--- src/rtl/gpi_periph.sv ---
`default_nettype none
// ============================================================================
//  Module   : gpi_periph
//  Purpose  : Memory-mapped general-purpose input port. External pins pass
//             through a 2-flop synchronizer and a per-pin debounce filter.
//             Rising and falling edges of the debounced level are latched in
//             write-1-to-clear event registers that drive a level interrupt.
//  Ports    : clk       - system clock, all logic on posedge
//             rst       - synchronous active-high reset
//             address   - 10-bit bus byte address (full compare)
//             data_in   - 8-bit bus write data
//             write     - bus write strobe
//             read      - bus read strobe
//             pins      - asynchronous external inputs [WIDTH-1:0]
//             data_out  - registered read data (1-cycle latency)
//             irq       - level interrupt request
//  Register map (offsets from BASE_ADDR):
//             +0 STATE (RO), +4 RISE (W1C), +8 FALL (W1C), +C IRQ_EN (RW)
//  Revision : 1.0 - initial release
// ============================================================================
module gpi_periph #(
    parameter int         WIDTH           = 8,
    parameter int         DEBOUNCE_CYCLES = 16,
    parameter logic [9:0] BASE_ADDR       = 10'h54
) (
    input  logic             clk,
    input  logic             rst,
    input  logic [9:0]       address,
    input  logic [7:0]       data_in,
    input  logic             write,
    input  logic             read,
    input  logic [WIDTH-1:0] pins,
    output logic [7:0]       data_out,
    output logic             irq
);

    localparam int              c_CW        = $clog2(DEBOUNCE_CYCLES + 1);
    localparam logic [c_CW-1:0] c_CNT_LAST  = c_CW'(DEBOUNCE_CYCLES - 1);
    localparam logic [c_CW-1:0] c_CNT_ONE   = c_CW'(1);

    localparam logic [9:0] c_ADDR_STATE  = BASE_ADDR;
    localparam logic [9:0] c_ADDR_RISE   = BASE_ADDR + 10'd4;
    localparam logic [9:0] c_ADDR_FALL   = BASE_ADDR + 10'd8;
    localparam logic [9:0] c_ADDR_IRQ_EN = BASE_ADDR + 10'd12;

    logic [WIDTH-1:0] r_sync1;
    logic [WIDTH-1:0] r_sync2;
    logic [WIDTH-1:0] r_state;
    logic [WIDTH-1:0] r_rise;
    logic [WIDTH-1:0] r_fall;
    logic [WIDTH-1:0] r_irq_en;
    logic [c_CW-1:0]  r_cnt [WIDTH];

    logic [WIDTH-1:0] w_state_nxt;
    logic [c_CW-1:0]  w_cnt_nxt [WIDTH];
    logic [WIDTH-1:0] w_rise_set;
    logic [WIDTH-1:0] w_fall_set;
    logic [WIDTH-1:0] w_clr_bits;
    logic             w_sel_state;
    logic             w_sel_rise;
    logic             w_sel_fall;
    logic             w_sel_irq_en;
    logic [7:0]       w_rd_data;

    // Debounce: a pin's counter runs only while the synchronized level
    // disagrees with the accepted level. The compare uses >= so a counter
    // can never step past the acceptance point, i.e. it never wraps.
    always_comb begin
        w_state_nxt = r_state;
        for (int i = 0; i < WIDTH; i++) begin
            w_cnt_nxt[i] = '0;
            if (r_sync2[i] != r_state[i]) begin
                if (r_cnt[i] >= c_CNT_LAST) begin
                    w_state_nxt[i] = r_sync2[i];
                end else begin
                    w_cnt_nxt[i] = r_cnt[i] + c_CNT_ONE;
                end
            end
        end
    end

    assign w_rise_set = w_state_nxt & ~r_state;
    assign w_fall_set = ~w_state_nxt & r_state;
    assign w_clr_bits = data_in[WIDTH-1:0];

    assign w_sel_state  = (address == c_ADDR_STATE);
    assign w_sel_rise   = (address == c_ADDR_RISE);
    assign w_sel_fall   = (address == c_ADDR_FALL);
    assign w_sel_irq_en = (address == c_ADDR_IRQ_EN);

    // Read mux; narrow registers are zero-extended to the 8-bit bus.
    always_comb begin
        w_rd_data = '0;
        if (w_sel_state) begin
            w_rd_data[WIDTH-1:0] = r_state;
        end else if (w_sel_rise) begin
            w_rd_data[WIDTH-1:0] = r_rise;
        end else if (w_sel_fall) begin
            w_rd_data[WIDTH-1:0] = r_fall;
        end else if (w_sel_irq_en) begin
            w_rd_data[WIDTH-1:0] = r_irq_en;
        end
    end

    always_ff @(posedge clk) begin
        if (rst) begin
            r_sync1  <= '0;
            r_sync2  <= '0;
            r_state  <= '0;
            r_rise   <= '0;
            r_fall   <= '0;
            r_irq_en <= '0;
            data_out <= '0;
            for (int i = 0; i < WIDTH; i++) begin
                r_cnt[i] <= '0;
            end
        end else begin
            r_sync1 <= pins;
            r_sync2 <= r_sync1;
            r_state <= w_state_nxt;
            for (int i = 0; i < WIDTH; i++) begin
                r_cnt[i] <= w_cnt_nxt[i];
            end

            // Set is OR-ed after the clear so a same-edge event survives.
            if (write && w_sel_rise) begin
                r_rise <= (r_rise & ~w_clr_bits) | w_rise_set;
            end else begin
                r_rise <= r_rise | w_rise_set;
            end
            if (write && w_sel_fall) begin
                r_fall <= (r_fall & ~w_clr_bits) | w_fall_set;
            end else begin
                r_fall <= r_fall | w_fall_set;
            end

            if (write && w_sel_irq_en) begin
                r_irq_en <= data_in[WIDTH-1:0];
            end

            // Reads sample pre-write register values, so a same-edge
            // read/write returns the old contents.
            if (read) begin
                data_out <= w_rd_data;
            end
        end
    end

    // Built only from flops: no combinational path from bus or pins.
    assign irq = |((r_rise | r_fall) & r_irq_en);

endmodule
`default_nettype wire
--- config.mk ---
export PLATFORM = asap7
export DESIGN_NAME = gpi_periph
export DESIGN_NICKNAME = d
export VERILOG_FILES = /design/src/rtl/gpi_periph.sv
export SDC_FILE = /design/constraint.sdc
export NUM_CORES = 1
export LEC_CHECK = 0
export BUFFER_PORTS_ARGS = -buffer_cell BUFx2_ASAP7_75t_R
export CORE_ASPECT_RATIO = 0.75
export CORE_MARGIN = 1
export CORE_UTILIZATION = 49
export CORNER = TC
export CTS_CLUSTER_SIZE = 28
export DETAILED_ROUTE_END_ITERATION = 7
export GPL_ROUTABILITY_DRIVEN = 0
export GPL_TIMING_DRIVEN = 0
export PLACE_DENSITY = 0.77
export SLEW_MARGIN = 15
export SYNTH_ARGS = -nofsm -noshare
export SYNTH_HDL_FRONTEND = slang
export SYNTH_SLANG_ARGS = --single-unit
export TNS_END_PERCENT = 5
--- constraint.sdc ---
# times in ps, capacitances in fF
create_clock -name clk -period 800 [get_ports clk]
set_input_delay 240 -clock clk [delete_from_list [all_inputs] [get_ports clk]]
set_output_delay 240 -clock clk [all_outputs]
set_load 5 [all_outputs]
After elaboration in Yosys (flattened, before gate mapping)

Memory sizes are Yosys's and may differ from the RTL's.
Cells that the tools add are included.

Register bits after elaboration: 56
Memory bits (writable): 40
Input port bits: 30
Output and inout bits: 9
Memories kept: 1

$add $sub $neg: 8
Order comparisons: 8
Equality and inequality tests: 12
Mux-type cells: 49
Bitwise logic cells: 21
Reductions and logical operators: 4

Memory list:

| name  | words | width | rd ports | clocked after Yosys merged registers in | wr ports | line | source |
|---|---|---|---|---|---|---|---|
| r_cnt | 8     | 5     | 8        | 0                                       | 8        | 52   | `logic [c_CW-1:0] r_cnt [WIDTH];` |

Operators with widths:

| cell                                                                                 | count |
|---|---|
| 5-bit 2-to-1 mux                                                                     | 24 |
| 8-bit 2-to-1 mux                                                                     | 6 |
| 5-bit by 1-bit adder with 5-bit output (second input constant)                       | 8 |
| 8-bit bitwise AND                                                                    | 5 |
| 10-bit by 7-bit equality test with 1-bit output (second input constant)              | 4 |
| 5-bit by 4-bit greater-or-equal comparator with 1-bit output (second input constant) | 8 |
| 8-bit bitwise OR                                                                     | 5 |
| 8-bit inverter                                                                       | 3 |
| 1-bit 2-to-1 mux                                                                     | 19 |
| 1-bit inequality test                                                                | 8 |
| 1-bit bitwise OR                                                                     | 8 |
| 8-bit OR reduction                                                                   | 1 |
| 1-bit logical AND                                                                    | 3 |

Longest topological paths before layout

Gate-level depths: netlist of the first run.

Word-level depth: 7
Gate-level depth with buffers: 8

Worst setup path before layout of the first run

Ideal clock, no wire load.

Kind: input-to-reg
From: input port address[3]
To: register r_irq_en[6]
Library setup time: 20.1 ps
Data arrival time: 449.0 ps
Data required time: 779.9 ps
Setup slack: 330.9 ps
Stages on the path: 8
Path through: OR3x1 > OR5x1 > BUFx6f > OR3x1 > BUFx6f > BUFx12f > NAND2x1 > OA211x2

Cells in the longest elaborated chain, start to end: 2

Ends and longest elaborated chain:

| what                                            | line | source |
|---|---|---|
| from (decl)                                     | 28   | `input logic [9:0] address,` |
| 10-bit by 7-bit equality test with 1-bit output | 89   | `assign w_sel_irq_en = (address == c_ADDR_IRQ_EN);` |
| 1-bit logical AND                               | 137  | `if (write && w_sel_irq_en) begin` |
| to (signal assigned)                            | 138  | `r_irq_en <= data_in[WIDTH-1:0];` |
| to (decl)                                       | 51   | `logic [WIDTH-1:0] r_irq_en;` |

No other way between the ends.
A chain may end at the register's enable or synchronous reset.

Worst setup path after layout of the first run

From: register r_irq_en[7]
To: output port irq

Cells in the longest elaborated chain, start to end: 2

Ends and longest elaborated chain:

| what               | line | source |
|---|---|---|
| 8-bit bitwise AND  | 150  | `assign irq = \|((r_rise \| r_fall) & r_irq_en);` |
| 8-bit OR reduction | 150  |  |
| to (decl)          | 34   | `output logic irq` |

No other way between the ends.

==> results of run 1 <==
==> worst max-delay path, stage by stage (launching register included) <==
cell and delay (ps):
DFFHQNx1 67, AO21x1 23, AND4x1 30, AND5x1 39, INVx1 10, BUFx2 27
==> cell usage after synthesis (2+ instances only) <==
library cell	count	share of area
AOI221x1	3	0.011
OAI22x1	2	0.0051
NOR2x1	10	0.015
OR4x1	4	0.0072
AND5x1	2	0.0041
BUFx6f	2	0.0051
NOR3x1	3	0.0084
OA21x2	10	0.018
AND3x1	17	0.026
OA33x2	5	0.013
DFFHQNx1	96	0.49
AO21x1	18	0.028
OR3x1	35	0.054
XOR2x2	16	0.045
OAI21x1	15	0.031
BUFx2	18	0.023
AO32x1	7	0.014
INVx1	48	0.037
AOI21x1	17	0.035
AND2x2	24	0.037
OA211x2	23	0.047
NAND2x1	22	0.034
==> kinds of logic after synthesis <==
kind of cell | after synthesis
AND/OR/NAND/NOR | 121
flip-flops | 96
XOR/XNOR | 16
buffers and inverters | 70
other | 1
AO/OA/AOI/OAI | 100
==> where the power goes <==
group	internal, uW	total (uW)	switching (uW)
Sequential	146	151	4.54
Clock	43.9	88.4	44.5
Combinational	11.5	23.2	11.7
Total	202	262	60.7
==> how the worst min path moves through the flow <==
stage	slack, ps	start	to
after floorplan	49	r_sync1[0]$_SDFF_PP0_	r_sync2[0]$_SDFF_PP0_
after global placement	49	r_sync1[2]$_SDFF_PP0_	r_sync2[2]$_SDFF_PP0_
after detailed placement	49	r_sync1[4]$_SDFF_PP0_	r_sync2[4]$_SDFF_PP0_
after CTS	45	r_sync1[4]$_SDFF_PP0_	r_sync2[4]$_SDFF_PP0_
after global routing	46	r_sync1[4]$_SDFF_PP0_	r_sync2[4]$_SDFF_PP0_
final	45	r_sync1[4]$_SDFF_PP0_	r_sync2[4]$_SDFF_PP0_
==> registers in the layout, indices dropped and copies added (netlist names) <==
signal / count
data_out: 8
r_cnt: 40
r_fall: 8
r_irq_en: 8
r_rise: 8
r_state: 8
r_sync1: 8
r_sync2: 8
==> per-stage QoR <==
| step | area (sq um) | worst slack, ps |
|---|---|---|
| detailed placement | 62.1 | 298 |
| floorplan | 57.4 | 331 |
| CTS | 64.0 | 298 |
| finish | 64.0 | 299 |
| global placement | 62.1 | 299 |
| global route | 64.0 | 291 |
==> area by class of cell <==
cell class / instances / area share
Buffer: 21 / 0.0291
Clock buffer: 16 / 0.0305
Inverter: 49 / 0.0337
Multi-Input combinational cell: 237 / 0.391
Sequential cell: 96 / 0.437
Tap cell: 68 / 0.0310
Tie cell: 8 / 0.00546
Timing Repair Buffer: 37 / 0.0421
==> routing by layer <==
metal	routed length [microns]	share of wire	vias up	global-route usage
M5	25	0.025	0	0.0215
M6	0	0	0	0
M1	-	-	1483	-
M2	415	0.42	1940	0.184
M3	448	0.46	175	0.146
M4	93	0.095	28	0.0268
M7	0	0	-	0
==> metrics.cfg, run 1 <==
[job]
maxCapViolCount = 0

[clocking]
cts.sinks = 96
htreeDepth = 3
clockBufferDepth = 2
clk_latency_ps = 66
cts_root_buffer = BUFx4
cts_tree = built
post-cts-setup-buffers = 0
cts_hold_buffers = 0
cts_made_buffers = 9
post_cts_resized = 0
clk_pin_slew_ps = 28

[detailed_routing]
wl_microns = 983
firstDrtPassIters = 3
routedWlPerCell_microns = 1.85
drc = 0
drtAntennaViolNets = 0
via_per_inst = 6.82
dr.first_iter.drc_count = 88
vias = 3626

[yosys]
ys_types = 29
synth_comb_area_leader = compound AO/OA/AOI/OAI gates
yosysSeqAreaShare = 0.490
syn_inst = 404
synth-adder-area-share = 0
synthXorXnorAreaFrac = 0.0449
yosysWarnings = 1
yosys.area_share.simple = 0.193
avgSynthCellArea_sq_um = 0.141
synth_compound_area_frac = 0.201
syn_area_sq_um = 57.1
ys.flop_type = DFFHQNx1
synthArstFlopShare = 0
ys_seq_elements = 96

[sta]
tns_ps = 0
max_freq_mhz = 2000
relSlewSlack = 0.703
finalCritPeriodShare = 0.626
finalCriticalPeriod_ps = 501
clock_skew_ps = 4.49
rsz0062_at_grt = false
finalHoldViolations = 0
hold_ws_ps = 44.8
tightest_slew_ps = 95.2
setup_violations = 0
maxSlewViolCount = 0

[floorplanning]
core_sq_um = 114
start_util = 0.501
boundaryPins = 39
fp.dieW_microns = 14.5
num_rows = 34
die_area_sq_um = 164
die_y_microns = 11.3

[setup_path]
crit_path_end = irq
critical_path_class = flop to output pin
cp_max_fo = 3
required_ps = 560
rrSetupSlack_ps = 559
worst_r2r_endpoint = r_rise[4]$_SDFF_PP0_
reg2reg_depth = 6
crit_start = r_irq_en[7]$_SDFFE_PP0P_
arrival_ps = 261
end_kind = output pin
critPathLaunchType = flop
r2r_start = r_cnt[1][0]$_SDFF_PP0_

[finish]
final_util = 0.562
final_cells = 532
n_antenna_cell = 0
fillers = 593
nNetsFinal = 489
area_growth_pct = 12.2
drive_gt1_frac = 0.334
ff_latch_area_sq_um = 28.0
layout_commonest_cell = DFFHQNx1
final_cell_mix = DFFHQNx1, BUFx2, INVx1, OR3x1, AND2x2
multi_input_area_sq_um = 25.0

[global_route]
grt_pass1_vias = 3493
track_usage = 0.0773
overflow = 0
grt_pass1_wl_mm = 1.59
grt_max_degree = 15

[placed_design]
place_hpwl_microns = 725
dp.cells = 516
port_buffers = 37

[pwr]
power_density_mw_per_mm2 = 4100
p_leak_uw = 0.0546
total_power_uw = 262
ir_drop_v = 0.00123

[status]
status = finished clean

[worst_hold_path]
hp-class = flop to flop
hold_depth = 1

Note: power is estimated with default switching activity, not from simulation.
==> run 2: changes to the inputs <==
Settings changed: ABC_AREA set to 1, PLACE_DENSITY 0.77 to 0.8.
Clock period 800 ps to 420 ps, I/O delays scaled along.
==> metrics.cfg, run 2 <==
[status]
status = finished clean

[finish]
final_cell_mix = DFFHQNx1, INVx1, BUFx2, NOR2x1, AOI21x1
n_antenna_cell = 0  ; unchanged
regMostFlops = r_cnt
final_cells = 608  ; +14%
drive_gt1_frac = 0.252  ; -0.0822
nNetsFinal = 561  ; +15%
area_growth_pct = 10.4
layout_commonest_cell = DFFHQNx1
fillers = 651  ; +9.8%
final_util = 0.549  ; -0.0128
largest_reg_flops = 40  ; unchanged

[clocking]
post_cts_resized = 0  ; unchanged
cts_made_buffers = 9  ; unchanged
cts.sinks = 96  ; unchanged
htreeDepth = 3  ; unchanged
post-cts-setup-buffers = 0  ; unchanged
clockBufferDepth = 2  ; unchanged
clk_latency_ps = 65  ; about the same
cts_tree = built
cts_root_buffer = BUFx4
clk_pin_slew_ps = 27  ; about the same
cts_hold_buffers = 0  ; unchanged

[detailed_routing]
wl_m2_microns = 394  ; -5.1%
dr_wl_m3_microns = 468  ; +4.5%
highest_layer = M5
firstDrtPassIters = 2  ; -1
routedWlPerCell_microns = 1.62  ; -12%
drtAntennaViolNets = 0  ; unchanged
dr.first_iter.drc_count = 48  ; -45%
wl_m4_microns = 86  ; -7.5%
via_per_inst = 6.31  ; -7.4%
wl_microns = 984  ; +0.10%
vias = 3838  ; +5.8%
drc = 0  ; unchanged

[pwr]
netSwitchingFraction = 0.255  ; +0.0239
p_leak_uw = 0.0570  ; +4.3%
switchingPower_uw = 121  ; +99%
power_density_mw_per_mm2 = 6810  ; +66%
intPower_uw = 352  ; +75%
share_comb_of_total_power = 0.102  ; +0.014
ir_drop_v = 0.00254  ; +110%
seqPwrFrac = 0.600  ; +0.025
clock_power_share = 0.298  ; -0.039

[sta]
finalCritPeriodShare = 0.934
max_freq_mhz = 2550
tightest_slew_ps = 113  ; +18.2 ps
finalCriticalPeriod_ps = 392
rsz0062_at_grt = false
relSlewSlack = 0.646  ; -0.0569
setup_violations = 0  ; unchanged
clock_skew_ps = 4.30  ; -0.188 ps
tns_ps = 0  ; unchanged
finalHoldViolations = 0  ; unchanged
maxSlewViolCount = 0  ; unchanged

[yosys]
avgSynthCellArea_sq_um = 0.132  ; -6.7%
synthArstFlopShare = 0  ; unchanged
syn_inst = 477  ; +18%
ys_top_cells_by_area = DFFHQNx1, AOI21x1, NOR2x1, INVx1, OAI21x1
ys.flop_type = DFFHQNx1
yosysSeqAreaShare = 0.445  ; -0.0452
syn_area_sq_um = 62.9  ; +10%
synth_top_area_share = 0.445  ; -0.0452
yosysWarnings = 1  ; unchanged
ys_top_cells_by_count = DFFHQNx1, INVx1, NOR2x1, AOI21x1, NAND2x1
ys_seq_elements = 96  ; unchanged
post-synth-top-count-cell = DFFHQNx1
synth_top_area_cell = DFFHQNx1
ys_types = 31  ; +6.9%

[floorplanning]
core_sq_um = 126  ; +11%
boundaryPins = 39  ; unchanged
num_rows = 36  ; +5.9%
start_util = 0.497  ; -0.00353
die_y_microns = 11.8  ; +4.1%
die_area_sq_um = 178  ; +8.5%
fp.dieW_microns = 15.1  ; +4.3%

[setup_path]
critical_path_class = flop to output pin
cp_max_fo = 2  ; -1
critPathLaunchType = flop
required_ps = 294  ; -266 ps
arrival_ps = 266  ; +5 ps
end_kind = output pin

[global_route]
grt_pass1_wl_mm = 1.64  ; +2.9%
grt_max_degree = 15  ; unchanged
track_usage = 0.0725  ; -0.00488
overflow = 0  ; unchanged
grt_pass1_vias = 3740  ; +7.1%

[placed_design]
place_hpwl_microns = 749  ; +3.4%
port_buffers = 36  ; -2.7%
dp.cells = 592  ; +15%

[job]
maxCapViolCount = 0  ; unchanged

[worst_hold_path]
hp-class = flop to flop

[run 2: changes by cell type in the layout (fill, tap and decap cells not counted), sizes merged, moves of 10 or more]
cell / previous run / this run
NAND2: 22 / 35
OA21: 10 / 23
BUF: 74 / 60
AOI21: 17 / 40
OR3: 35 / 16
NOR3: 3 / 13
NOR2: 10 / 46
OAI21: 15 / 28
INV: 49 / 89
OA211: 23 / 5
[run 2: critical path, cell delays in order (launching register included)]
cell,delay (ps)
DFFHQNx1,59
INVx1,17
OA21x2,27
OR3x1,29
OR4x1,39
BUFx2,30
[run 2: power groups by stage]
stage / combinational [uW] / clock [uW] / sequential, uW
floorplan: 37.3 / 0 / 294
global placement: 47.7 / 0 / 295
detailed placement: 48.5 / 0 / 295
CTS: 48.7 / 143 / 284
global route: 51.0 / 151 / 284
finish: 48.3 / 141 / 283
[run 2: stage by stage]
stage	setup WS, ps	hold slack, ps	total power [uW]	instance area [sq um]
global placement	88.8	48.4	342	67.9
floorplan	119	48.0	331	63.2
finish	27.9	44.3	473	69.4
detailed placement	86.8	49.0	343	67.9
global route	19.7	45.7	486	69.4
CTS	24.8	44.8	475	69.4
[run 2: metal layers]
metal / track usage / vias up
M5: 0.0202 / 0
M4: 0.0283 / 34
M3: 0.145 / 183
M6: 0 / 0
M2: 0.161 / 2010
M1: - / 1611
M7: 0 / -
[run 2: final timing paths]
check | startpoint | end | slack [ps] | cells after the start
worst max-delay path | r_fall[2]$_SDFF_PP0_ | irq | 28 | 5
worst min-delay path | r_sync1[6]$_SDFF_PP0_ | r_sync2[6]$_SDFF_PP0_ | 44 | 1
worst max register to register | r_cnt[0][5]$_SDFF_PP0_ | r_cnt[0][8]$_SDFF_PP0_ | 201 | 5
worst min register to register | r_sync1[6]$_SDFF_PP0_ | r_sync2[6]$_SDFF_PP0_ | 44 | 1
[run 2: kinds of logic (layout without fill, tap and decap cells)]
logic type                count (synthesis)  after routing  share of synthesized area
other                                     1              8                   0.000695
xor gates and xnor gates                  7              7                     0.0178
and+or+nand+nor                         169            169                      0.264
DFF                                      96             96                      0.445
buffers and inverters                    97            149                     0.0814
AOI/OAI and AO/OA                       107            107                      0.191
[run 2: area by class of cell]
cell class	count	area, sq um	area share
Clock inverter	2	0.175	0.00252
Buffer	10	1.20	0.0172
Tap cell	72	2.10	0.0302
Timing Repair Buffer	36	2.62	0.0378
Tie cell	8	0.350	0.00504
Sequential cell	96	28.0	0.403
Clock buffer	14	1.33	0.0191
Multi-Input combinational cell	283	29.7	0.428
Inverter	87	3.92	0.0565
==> run 3: changes to the inputs <==
Settings changed: ABC_CLOCK_PERIOD_IN_PS set to 320.
Clock period 420 ps to 320 ps, I/O delays scaled along.
==> metrics.cfg, run 3 (same netlist as run 2, synthesis figures left out) <==
[status]
status = complete, but fails checks
violations = setup timing

[detailed_routing]
via_per_inst = 6.24  ; -1.2%
vias = 3898  ; +1.6%
dr.first_iter.drc_count = 43  ; -10%
drtAntennaViolNets = 0  ; unchanged
drc = 0  ; unchanged
wl_mm = 1.00  ; +1.9%
firstDrtPassIters = 2  ; unchanged
routedWlPerCell_microns = 1.60  ; -0.84%

[finish]
regMostFlops = r_cnt
drive_gt1_frac = 0.280  ; +0.0284
n_antenna_cell = 0  ; unchanged
area_growth_pct = 12.8
final_util = 0.561  ; +0.0122
largest_reg_flops = 40  ; unchanged
fillers = 646  ; -0.77%
final_cell_mix = DFFHQNx1, INVx1, NOR2x1, BUFx2, AOI21x1
nNetsFinal = 578  ; +3.0%
layout_commonest_cell = DFFHQNx1
final_cells = 625  ; +2.8%

[setup_path]
critical_path_class = flop to output pin
arrival_ps = 259  ; -7 ps
cp_max_fo = 2  ; unchanged
critPathLaunchType = flop
end_kind = output pin
required_ps = 224  ; -70 ps

[sta]
finalHoldViolations = 0  ; unchanged
setup_violations = 1  ; +1
tightest_slew_ps = 109  ; -4.13 ps
finalCriticalPeriod_ps = 355
rsz0062_at_grt = true
clock_skew_ps = 4.40  ; +0.0931 ps
setup_ws_ps = -35.1  ; -63.0 ps
max_freq_mhz = 2820
maxSlewViolCount = 0  ; unchanged
finalCritPeriodShare = 1.11
relSlewSlack = 0.659  ; +0.0129

[clocking]
cts_root_buffer = BUFx4
clk_latency_ps = 65  ; about the same
clockBufferDepth = 2  ; unchanged
htreeDepth = 3  ; unchanged
cts_hold_buffers = 0  ; unchanged
cts.sinks = 96  ; unchanged
cts_made_buffers = 9  ; unchanged
cts_tree = built
clk_pin_slew_ps = 27  ; about the same

[floorplanning]
die_area_sq_um = 178  ; unchanged
core_sq_um = 126  ; unchanged
num_rows = 36  ; unchanged
boundaryPins = 39  ; unchanged
fp.dieW_microns = 15.1  ; unchanged
die_y_microns = 11.8  ; unchanged
start_util = 0.497  ; unchanged

[job]
maxCapViolCount = 0  ; unchanged

[global_route]
overflow = 0  ; unchanged
grt_max_degree = 15  ; unchanged
grt_pass1_wl_mm = 1.65  ; +0.61%
track_usage = 0.0729  ; +0.000436
grt_pass1_vias = 3786  ; +1.2%

[placed_design]
place_hpwl_microns = 749  ; unchanged
port_buffers = 36  ; unchanged
pre_cts_slack_ps = 16.8  ; -70.0 ps
dp.cells = 592  ; unchanged

[pwr]
ir_drop_v = 0.00333  ; +31%
power_density_mw_per_mm2 = 8790  ; +29%
p_leak_uw = 0.0603  ; +5.8%

[worst_hold_path]
hp-class = flop to flop

-- run 3: cell count changes in the layout (fill, tap and decap cells not counted), sizes merged --
cell,before,now
BUF,60,77
-- run 3: final timing paths --
| path | endpoint | cells after the start | slack (ps) | start |
|---|---|---|---|---|
| min reg2reg | r_sync2[6]$_SDFF_PP0_ | 1 | 44 | r_sync1[6]$_SDFF_PP0_ |
| min | r_sync2[6]$_SDFF_PP0_ | 1 | 44 | r_sync1[6]$_SDFF_PP0_ |
| max | irq | 5 | -35 | r_rise[1]$_SDFF_PP0_ |
| max reg2reg | r_cnt[0][8]$_SDFF_PP0_ | 5 | 101 | r_cnt[0][5]$_SDFF_PP0_ |
-- run 3: power by group --
group	switching (uW)	total (uW)	internal, uW
clock network	113	185	71.9
registers	8.79	372	363
logic	37.4	67.3	29.8
-- run 3: critical path, cell delays in order, from the launching register on --
cell and delay, ps:
DFFHQNx1 58, INVx1 17, OA21x2 26, OR3x1 28, OR4x1 39, BUFx3 26
-- run 3: metrics by stage --
step	cell area [sq um]	total power [uW]	setup TNS (ps)	hold slack [ps]
after global placement	67.9	449	0	48.4
after global routing	71.0	641	-41.4	41.4
after detailed placement	67.9	451	0	49.0
after CTS	70.2	625	-37.8	44.8
after floorplan	63.2	435	0	48.0
final	71.0	624	-35.1	44.2
-- run 3: repair_timing --
action / in CTS / in global routing
gates resized for setup: 2 / 2
setup buffers: 8 / 9
gates cloned: 0 / 0
setup endpoints to repair: 1 / 1
-- run 3: per-layer routing --
| layer | part of all wire | track usage | wire [microns] | vias to the layer above |
|---|---|---|---|---|
| M7 | 0 | 0 | 0 | - |
| M1 | - | - | - | 1645 |
| M6 | 0 | 0 | 0 | 0 |
| M4 | 0.094 | 0.0283 | 94 | 38 |
| M5 | 0.036 | 0.0202 | 36 | 0 |
| M3 | 0.48 | 0.146 | 485 | 189 |
| M2 | 0.39 | 0.162 | 387 | 2026 |
-- run 3: cell type report --
type	instances	area [sq um]	area share
multi-input combinational	283	29.7	0.419
timing repair buffer	53	4.13	0.0581
clock inverter	2	0.175	0.00247
tie	8	0.350	0.00493
inverter	87	3.97	0.0559
clock buffer	14	1.33	0.0187
buffer	10	1.20	0.0168
tap	72	2.10	0.0296
sequential	96	28.0	0.394
